`src/rtl/div_sequencer.sv`:
```
// div_sequencer: unsigned restoring divider with a small start/run/done
// sequencer. One quotient bit is resolved per RUN cycle, so an operation
// takes N RUN cycles followed by a single DONE cycle. A zero divisor skips
// RUN and goes straight to DONE with the saturated result.
//
// Ports
//   clk        : clock, all state updates on the rising edge
//   rst        : synchronous active-low reset
//   startIn    : request a division (only looked at in IDLE)
//   aIn, bIn   : unsigned dividend / divisor, captured on the accept edge
//   busyOut    : high in RUN and DONE
//   doneOut    : one-cycle pulse while results are fresh
//   cOut, mod  : quotient / remainder, held until the next completion
//   divZeroOut : last completed operation had a zero divisor
module div_sequencer #(
  parameter int N = 4
) (
  input  logic         clk,
  input  logic         rst,
  input  logic         startIn,
  input  logic [N-1:0] aIn,
  input  logic [N-1:0] bIn,
  output logic         busyOut,
  output logic         doneOut,
  output logic [N-1:0] cOut,
  output logic [N-1:0] mod,
  output logic         divZeroOut
);

  localparam int CW = (N > 1) ? $clog2(N) : 1;

  typedef enum logic [1:0] {
    IDLE = 2'd0,
    RUN  = 2'd1,
    DONE = 2'd2
  } state_t;

  state_t        state_q;
  logic [N-1:0]  quo_q;
  logic [N-1:0]  div_q;
  logic [N:0]    rem_q;
  logic [CW-1:0] cnt_q;
  logic          done_q;
  logic [N-1:0]  c_q;
  logic [N-1:0]  mod_q;
  logic          dz_q;

  logic [N:0]    rem_sh;
  logic [N+1:0]  diff;
  logic [N:0]    quo_sh;
  logic [N-1:0]  quo_d;
  logic [N:0]    rem_d;

  // One restoring step. The remainder is always below the divisor, so the
  // shifted value fits in N+1 bits; one extra bit on the difference gives
  // the sign of the trial subtraction.
  always_comb begin
    rem_sh = {rem_q[N-1:0], quo_q[N-1]};
    diff   = {1'b0, rem_sh} - {2'b00, div_q};
    quo_sh = {quo_q, ~diff[N+1]};
    quo_d  = quo_sh[N-1:0];
    rem_d  = diff[N+1] ? rem_sh : diff[N:0];
  end

  always_ff @(posedge clk) begin
    if (!rst) begin
      state_q <= IDLE;
      quo_q   <= '0;
      div_q   <= '0;
      rem_q   <= '0;
      cnt_q   <= '0;
      done_q  <= 1'b0;
      c_q     <= '0;
      mod_q   <= '0;
      dz_q    <= 1'b0;
    end else begin
      case (state_q)
        IDLE: begin
          done_q <= 1'b0;
          if (startIn) begin
            quo_q <= aIn;
            div_q <= bIn;
            rem_q <= '0;
            cnt_q <= CW'(N - 1);
            if (bIn == '0) begin
              state_q <= DONE;
              done_q  <= 1'b1;
              c_q     <= '1;
              mod_q   <= aIn;
              dz_q    <= 1'b1;
            end else begin
              state_q <= RUN;
            end
          end
        end
        RUN: begin
          quo_q <= quo_d;
          rem_q <= rem_d;
          cnt_q <= cnt_q - CW'(1);
          // Results are taken from this cycle's step, not the registers.
          if (cnt_q == '0) begin
            state_q <= DONE;
            done_q  <= 1'b1;
            c_q     <= quo_d;
            mod_q   <= rem_d[N-1:0];
            dz_q    <= 1'b0;
          end
        end
        DONE: begin
          done_q  <= 1'b0;
          state_q <= IDLE;
        end
        default: begin
          done_q  <= 1'b0;
          state_q <= IDLE;
        end
      endcase
    end
  end

  assign busyOut    = (state_q != IDLE);
  assign doneOut    = done_q;
  assign cOut       = c_q;
  assign mod        = mod_q;
  assign divZeroOut = dz_q;

endmodule

```
`config.mk`:
```
export PLATFORM = ihp-sg13g2
export DESIGN_NAME = div_sequencer
export DESIGN_NICKNAME = d
export VERILOG_FILES = /design/src/rtl/div_sequencer.sv
export SDC_FILE = /design/constraint.sdc
export NUM_CORES = 1
export LEC_CHECK = 0
export ABC_AREA = 1
export CAP_MARGIN = 20
export CORE_MARGIN = 35
export CORE_UTILIZATION = 50
export DETAILED_ROUTE_END_ITERATION = 8
export DONT_BUFFER_PORTS = 1
export PLACE_DENSITY_LB_ADDON = 0.1
export SYNTH_ARGS = -nofsm -noshare
export SYNTH_HDL_FRONTEND = slang
export SYNTH_SLANG_ARGS = --single-unit
```
`constraint.sdc`:
```
create_clock -name clk -period 1.24 [get_ports clk]
set_input_delay 0.124 -clock clk [delete_from_list [all_inputs] [get_ports clk]]
set_output_delay 0.124 -clock clk [all_outputs]
set_load 0.05 [all_outputs]
```
==> flow_metrics.tcl, run 1 <==
set metrics [dict create \
    tap_cells 0 \
    critPathRequiredTime_ns 1.34 \
    numCtsBuffers 5 \
    rsz0062_at_grt "yes" \
    wl_metal4_um 70 \
    io_buffers 0 \
    num_rows 17 \
    yosysWarnings 1 \
    cts.clk_slew.worst_paths_ns 0.08 \
    clk_latency_ns 0.21 \
    num-fill-cells 249 \
    p_per_area_mw_per_mm2 631 \
    path_class "reg -> reg" \
    p_comb_share_pct 14.2 \
    end_kind "flip-flop" \
    core_area_mm2 0.00444 \
    vias 1125 \
    total_power_uw 1810 \
    synth_compound_area_share_pct 16.7 \
    pwr-share-clk_pct 14.6 \
    grt_first_pass_wirelength_mm 7.13 \
    synth_area_per_cell_um2 15.6 \
    clockRootBuffer "buf_2" \
    syn-instance-count 154 \
    synth-seq-area-share_pct 52.9 \
    ys_types 23 \
    ir_drop_uv 4270 \
    die_area_mm2 0.0194 \
    syn_area_mm2 0.00241 \
    diodes 0 \
    arrival_ns 1.27 \
    grt_overflow_total 0 \
    seqPwrFrac_pct 71.2 \
    antenna_found_initial 0 \
    grtUsageTotal_pct 3.25 \
    ys_seq_elements 26 \
    die_w_um 139 \
    finalSetupTns_ns 0 \
    whs_path_depth 2 \
    post_drt_wl_per_cell_um 22.7 \
    ant_nets 0 \
    drive_gt1_share_pct 12.1 \
    fin_util_pct 64.5 \
    cts_buffer_depth 2 \
    synth_mux_area_share_pct 0 \
    hpwl_mm 3.62 \
    relSlewSlack_pct 89.8 \
    die_h_um 139 \
    p_leak_uw 0.108 \
    clock_skew_ns 0.0113 \
    fanout_violations 0 \
    pin_count 22 \
    timing.fmax_mhz 851 \
    start_util_pct 54.2 \
    cts_tree "done" \
    synth_xor_area_share_pct 3.62 \
    setup_viol 0 \
    grt_max_degree 18 \
    sw_frac_of_total_pct 22.5 \
    grt_pass1_vias 1170 \
    finalCritPeriodShare_pct 94.7 \
    dr.pass1.iters 4 \
    cp_max_fo 4 \
    post-route-min-period_ns 1.17 \
    hold_viol_final 0 \
    wl_metal2_mm 2.31 \
    numClockSinks 26 \
    wl_mm 4.70 \
    drv_cap 0 \
    slew_viol_final 0 \
    drc_errors 0 \
    wl_metal3_mm 2.32 \
    p_switching_uw 407 \
    routed_via_density 5.43 \
    cp-start-kind "flip-flop" \
    tightest_slew_ns 0.256 \
    htree_num_levels 2 \
    status "finished, final reports clean" \
    fin_nets 218 \
    syn_to_final_growth_pct 18.9 \
    maxUsedRoutingLayer "Metal4" \
    worstRegToRegCells 11 \
    routabilityCongestion 0.486 \
    hold_class "in -> reg" \
    synthSimpleGateAreaFrac_pct 20.8 \
    intPower_uw 1400 \
    first_iter_violations 24 \
    synth_comb_area_leader "simple AND/OR/NAND/NOR gates" \
]
## timing repair
action | 4_1_cts | 5_1_grt
pin swaps | 2 | 4
endpoints found under the hold margin | 2 | 8
setup buffers | 1 | 7
setup endpoints to repair | 3 | 8
resized for setup | 0 | 7
hold buffers | 3 | 3
## metal layers
layer   GRT usage, %  vias up
Metal4             0        0
Metal2          7.14      503
Metal5             0        -
Metal3          5.95       14
Metal1             -      608
## synth_stat cells
cell type | number | area (µm²)
dfrbpq_1 | 26 | 1270
nand2_1 | 23 | 167
o21ai_1 | 20 | 181
a21oi_1 | 16 | 145
inv_1 | 13 | 70.8
nor2_1 | 11 | 79.8
nor2_2 | 7 | 76.2
xnor2_1 | 5 | 72.6
nand2_2 | 4 | 43.5
nand2b_1 | 4 | 36.3
a221oi_1 | 3 | 43.5
a22oi_1 | 3 | 32.5
buf_1 | 3 | 21.8
nor2b_1 | 3 | 27.2
nor3_1 | 3 | 27.2
inv_4 | 2 | 21.8
nand3_1 | 2 | 18.1
buf_4 | 1 | 14.5
inv_2 | 1 | 7.26
nand2b_2 | 1 | 14.5
nor4_1 | 1 | 10.9
tiehi | 1 | 7.26
xor2_1 | 1 | 14.5
## kinds of logic (layout without fill, tap and decap cells)
kind of cell / after synthesis / count (layout)
compound gates: 42 / 42
xor+xnor: 6 / 6
other cells: 1 / 26
buf+inv: 20 / 48
flops: 26 / 26
simple gates: 59 / 59
## power by group through the flow
stage,sequential [µW],combinational [µW],clock [µW]
2_1_floorplan,1300,178,0
3_3_place_gp,1310,216,0
3_5_place_dp,1310,220,0
4_1_cts,1290,231,274
5_1_grt,1290,287,297
6_report,1290,257,264
## stage by stage
| stage | area [µm²] | cells | setup WS [ns] | hold slack [ns] |
|---|---|---|---|---|
| floorplan | 2590 | 179 | 0.0809 | 0.265 |
| global placement | 2630 | 186 | 0.0398 | 0.224 |
| detailed placement | 2630 | 186 | 0.00612 | 0.227 |
| CTS | 2750 | 197 | 0.00345 | 0.000706 |
| global route | 2860 | 207 | -0.0556 | 0.00784 |
| finish | 2860 | 207 | 0.0653 | 0.0191 |
## worst max-delay path: stages, from the launching register on
cell      delay, ns
dfrbpq_2       0.22
inv_4          0.03
nor2_2         0.03
o21ai_1        0.14
nand2_1        0.09
nand2_2        0.05
nand2_2        0.05
nand2_2        0.06
nand2_2        0.08
o21ai_1        0.18
nand2_1        0.10
nand2_1        0.04
## path summary, 6_finish.rpt
check                         from               endpoint  slack [ns]
min                            rst    mod[3]$_SDFFE_PN0P_        0.02
max          div_q[0]$_SDFFE_PN0P_    mod[1]$_SDFFE_PN0P_        0.07
min reg2reg  div_q[1]$_SDFFE_PN0P_  div_q[1]$_SDFFE_PN0P_        0.32
max reg2reg  div_q[0]$_SDFFE_PN0P_    mod[1]$_SDFFE_PN0P_        0.07
## registers in the layout (all words and copies together) (netlist names)
signal and flops:
mod 4, divZeroOut 1, rem_q 4, doneOut 1, state_q 2, cOut 4, div_q 4, quo_q 4
cnt_q 2
## cell type report
cell class / count / area (µm²) / area share, %
flip-flops and latches: 26 / 1280 / 44.6
multi-input cells: 107 / 994 / 34.7
repair buffers: 25 / 238 / 8.30
tie cells: 26 / 189 / 6.59
inverters: 16 / 109 / 3.80
clock buffers: 5 / 45.4 / 1.58
clock inverters: 2 / 10.9 / 0.380
## layout by cell type, fill, tap and decap left out, types with 7 or more instances in the layout
master     n
dfrbpq_1  24
buf_1     18
nor2_2     7
tiehi     26
nor2_1    11
inv_1     14
o21ai_1   20
nand2_1   22
a21oi_1   16
No activity file was read; power rests on OpenSTA's default activity.
==> run 2, diff against run 1 <==
--- a/config.mk
+++ b/config.mk
@@ -11,7 +11,7 @@
 export CORE_UTILIZATION = 50
 export DETAILED_ROUTE_END_ITERATION = 8
 export DONT_BUFFER_PORTS = 1
-export PLACE_DENSITY_LB_ADDON = 0.1
+export PLACE_DENSITY = 0.68
 export SYNTH_ARGS = -nofsm -noshare
 export SYNTH_HDL_FRONTEND = slang
 export SYNTH_SLANG_ARGS = --single-unit
==> flow_metrics.tcl, run 2 (synthesized netlist as in run 1, its figures left out) <==
set metrics [dict create \
    status "finished, final reports clean" \
    clock_skew_ns 0.00953 \
    drc_errors 0 \
    end_kind "flip-flop" \
    cts.clk_slew.worst_paths_ns 0.08 \
    grt_pass1_vias 1171 \
    ir_drop_uv 5380 \
    critPathRequiredTime_ns 1.33 \
    grt_first_pass_wirelength_mm 7.30 \
    start_util_pct 54.2 \
    path_class "reg -> reg" \
    setup_viol 0 \
    wl_mm 4.81 \
    whs_ns 0.00367 \
    dr.pass1.iters 4 \
    layout_common_cells "26 x tiehi, 23 x dfrbpq_1, 22 x nand2_1" \
    slowest_delay_ns 0.21 \
    die_area_mm2 0.0194 \
    htree_num_levels 2 \
    fin_cells 203 \
    drv_cap 0 \
    die_h_um 139 \
    num-fill-cells 243 \
    post-route-min-period_ns 1.18 \
    pin_count 22 \
    cp_top_family "simple AND/OR/NAND/NOR gates" \
    ant_nets 0 \
    drive_gt1_share_pct 12.8 \
    finalCritPeriodShare_pct 95.4 \
    fanout_violations 0 \
    timing.fmax_mhz 846 \
    first_iter_violations 56 \
    hpwl_mm 3.79 \
    syn_to_final_growth_pct 15.7 \
    worstRegToRegCells 12 \
    whs_path_depth 2 \
    clockRootBuffer "buf_2" \
    path_cells "inv_2 > nor2_2 > o21ai_1 > nand2_1 > nand2_2 > nand2_2 > nand2_2 > nor2_2 > nand2_1 > o21ai_1 > nor2b_1 > nor2_1" \
    tap_cells 0 \
    grt_overflow_total 0 \
    diodes 0 \
    cts_tree "done" \
    hold_viol_final 0 \
    relSlewSlack_pct 89.6 \
    fin_util_pct 62.7 \
    cts_buffer_depth 2 \
    path_buf_inv 1 \
    arrival_ns 1.27 \
    cp_num_cells 12 \
    routed_via_density 5.54 \
    slew_viol_final 0 \
    numClockSinks 26 \
    vias 1124 \
    io_buffers 0 \
    hold_class "in -> reg" \
    routabilityCongestion 0.489 \
    core_area_mm2 0.00444 \
    grtUsageTotal_pct 3.31 \
    cp_max_fo 4 \
    clk_latency_ns 0.21 \
    cp_common_cell "nand2_2" \
    slowest_stage "dfrbpq_2" \
    p_per_area_mw_per_mm2 645 \
    place_inst 185 \
    tightest_slew_ns 0.261 \
    fin_nets 214 \
    antenna_found_initial 0 \
    p_leak_uw 0.113 \
    numCtsBuffers 5 \
    total_power_uw 1800 \
    grt_max_degree 19 \
    die_w_um 139 \
    post_drt_wl_per_cell_um 23.7 \
    final_common_cell "tiehi" \
    cp-start-kind "flip-flop" \
    num_rows 17 \
    rsz0062_at_grt "yes" \
]
==> run 2: cell types whose count changed in the layout (fill, tap and decap cells not counted) <==
cell,previous run,this run
nor2_2,7,8
nor2_1,11,10
inv_4,4,2
dfrbpq_2,2,3
dfrbpq_1,24,23
buf_2,6,5
dlygate4sd3_1,6,1
buf_1,18,20
inv_2,0,2
==> run 2: area by class of cell <==
type	count	area, µm²	share of cell area, %
Clock buffer	5	45.4	1.63
Clock inverter	2	10.9	0.391
Inverter	16	102	3.65
Multi-Input combinational cell	107	998	35.8
Sequential cell	26	1280	45.9
Tie cell	26	189	6.78
Timing Repair Buffer	21	161	5.80
==> run 2: final timing paths <==
kind / from / endpoint / slack [ns]
setup / recovery: div_q[0]$_SDFFE_PN0P_ / rem_q[3]$_SDFFE_PN0P_ / 0.06
setup reg to reg: div_q[0]$_SDFFE_PN0P_ / rem_q[3]$_SDFFE_PN0P_ / 0.06
hold reg to reg: div_q[3]$_SDFFE_PN0P_ / div_q[3]$_SDFFE_PN0P_ / 0.33
hold / removal: rst / div_q[3]$_SDFFE_PN0P_ / 0.004
==> run 2: metal layers <==
metal   part of all wire [%]  GRT usage (%)  wire length (µm)
Metal4                   2.0              0                94
Metal2                    51           7.55              2460
Metal5                     0              0                 0
Metal3                    47           5.86              2250
==> run 2: report_power, final <==
group	internal [µW]	switching (µW)	total, µW
Clock	86.0	171	257
Sequential	1220	72.3	1290
Combinational	91.4	161	252
Total	1390	404	1800
==> run 2: repair_timing <==
item,CTS,global route
setup endpoints to repair,6,9
hold endpoints to repair,0,7
hold buffers,0,1
setup buffers,5,6
pin swaps,3,6
resized for setup,2,4
==> run 2: through the flow <==
stage	cell area [µm²]	setup WS (ns)	TNS (ns)
6_report	2790	0.0574	0
4_1_cts	2720	0.000224	0
3_5_place_dp	2630	-0.0226	-0.0367
5_1_grt	2790	-0.0550	-0.282
2_1_floorplan	2590	0.0809	0
3_3_place_gp	2630	0.0265	0
==> run 3, diff against run 2 <==
--- a/config.mk
+++ b/config.mk
@@ -12,6 +12,7 @@
 export DETAILED_ROUTE_END_ITERATION = 8
 export DONT_BUFFER_PORTS = 1
 export PLACE_DENSITY = 0.68
+export RECOVER_POWER = 50
 export SYNTH_ARGS = -nofsm -noshare
 export SYNTH_HDL_FRONTEND = slang
 export SYNTH_SLANG_ARGS = --single-unit
==> constraint.sdc (replaced) <==
create_clock -name clk -period 1.4 [get_ports clk]
set_input_delay 0.14 -clock clk [delete_from_list [all_inputs] [get_ports clk]]
set_output_delay 0.14 -clock clk [all_outputs]
set_load 0.1 [all_outputs]
==> flow_metrics.tcl, run 3 (synthesized netlist as in run 1, its figures left out) <==
set metrics [dict create \
    layout_common_cells "26 x dfrbpq_1, 26 x tiehi, 23 x nand2_1" \
    post-route-min-period_ns 1.23 \
    io_buffers 0 \
    grtUsageTotal_pct 3.21 \
    routed_via_density 5.43 \
    num-fill-cells 255 \
    drive_gt1_share_pct 9.00 \
    cp_max_fo 6 \
    grt_first_pass_wirelength_mm 6.99 \
    p_leak_uw 0.113 \
    cts_buffer_depth 2 \
    num_rows 17 \
    slowest_delay_ns 0.21 \
    vias 1086 \
    post-cts-setup-buffers 0 \
    p_per_area_mw_per_mm2 589 \
    tightest_slew_ns 0.434 \
    clk_latency_ns 0.21 \
    numCtsBuffers 5 \
    die_area_mm2 0.0194 \
    numClockSinks 26 \
    fin_nets 211 \
    arrival_ns 1.32 \
    maxUsedRoutingLayer "Metal4" \
    htree_num_levels 2 \
    end_kind "flip-flop" \
    cts_resized 0 \
    first_iter_violations 55 \
    critPathRequiredTime_ns 1.49 \
    routabilityCongestion 0.485 \
    cts_tree "done" \
    cts.clk_slew.worst_paths_ns 0.08 \
    hpwl_mm 3.70 \
    grt_pass1_vias 1126 \
    timing.fmax_mhz 813 \
    path_cells "nand2b_2 > nor2_1 > inv_4 > nor2_2 > o21ai_1 > buf_8 > nor2_2 > nand2_1 > nand2_1" \
    pin_count 22 \
    wl_mm 4.49 \
    fanout_violations 0 \
    dr.pass1.iters 4 \
    ant_nets 0 \
    status "finished, final reports clean" \
    hold_class "in -> reg" \
    ir_drop_uv 5520 \
    wl_metal2_mm 2.29 \
    grt_overflow_total 0 \
    wl_metal4_um 115 \
    relSlewSlack_pct 82.7 \
    setup_viol 0 \
    antenna_found_initial 0 \
    total_power_uw 1620 \
    clockRootBuffer "buf_2" \
    slowest_stage "dfrbpq_1" \
    start_util_pct 54.2 \
    finalCritPeriodShare_pct 87.8 \
    die_w_um 139 \
    cp-start-kind "flip-flop" \
    drc_errors 0 \
    holdBufCountCts 0 \
    grt_max_degree 19 \
    tap_cells 0 \
    drv_cap 0 \
    wl_metal3_mm 2.08 \
    syn_to_final_growth_pct 14.0 \
    finalSetupTns_ns 0 \
    post_drt_wl_per_cell_um 22.4 \
    hold_viol_final 0 \
    slew_viol_final 0 \
    die_h_um 139 \
    path_class "reg -> reg" \
    rsz0062_at_grt "no" \
    diodes 0 \
    clock_skew_ns 0.00833 \
    core_area_mm2 0.00444 \
]
-- run 3: routing by layer --
metal | global-route usage (%) | up-vias
Metal3 | 5.41 | 24
Metal4 | 0 | 0
Metal2 | 7.64 | 471
Metal5 | 0 | -
Metal1 | - | 591
-- run 3: through the flow --
stage | std cells | instance area, µm² | utilization, % | worst slack [ns] | hold WS [ns]
after CTS | 200 | 2760 | 62.1 | 0.188 | 0.0140
after floorplan | 179 | 2590 | - | 0.0894 | 0.280
final | 200 | 2750 | 61.8 | 0.170 | 0.0161
after global placement | 193 | 2700 | 60.8 | 0.214 | 0.242
after global routing | 200 | 2750 | 61.8 | 0.0435 | 0.000739
after detailed placement | 193 | 2700 | 60.8 | 0.216 | 0.245
-- run 3: critical path: cells and delay by family (launching register included) --
kind            cells  cell delay (ns)
compound gates      1             0.18
buf+inv             2             0.19
flops               1             0.21
simple gates        6             0.55
-- run 3: worst paths after layout --
path                           end  cells after the start                     from  slack [ns]
max            mod[1]$_SDFFE_PN0P_                      9  state_q[1]$_SDFFE_PN0P_        0.17
min reg2reg  cnt_q[1]$_SDFFE_PN0P_                      2    cnt_q[1]$_SDFFE_PN0P_        0.32
min          div_q[3]$_SDFFE_PN0P_                      2                      rst        0.02
max reg2reg    mod[1]$_SDFFE_PN0P_                      9  state_q[1]$_SDFFE_PN0P_        0.17
-- run 3: final cells by class --
type	instances	area (µm²)	area share, %
Clock inverter	2	10.9	0.397
Multi-Input combinational cell	107	980	35.7
Clock buffer	5	45.4	1.65
Inverter	16	99.8	3.64
Tie cell	26	189	6.87
Timing Repair Buffer	18	147	5.35
Sequential cell	26	1270	46.4
-- run 3: power by group --
| part | switching, µW | internal (µW) |
|---|---|---|
| combinational | 210 | 75.7 |
| clock | 155 | 76.3 |
| sequential | 25.3 | 1070 |
| total | 391 | 1230 |
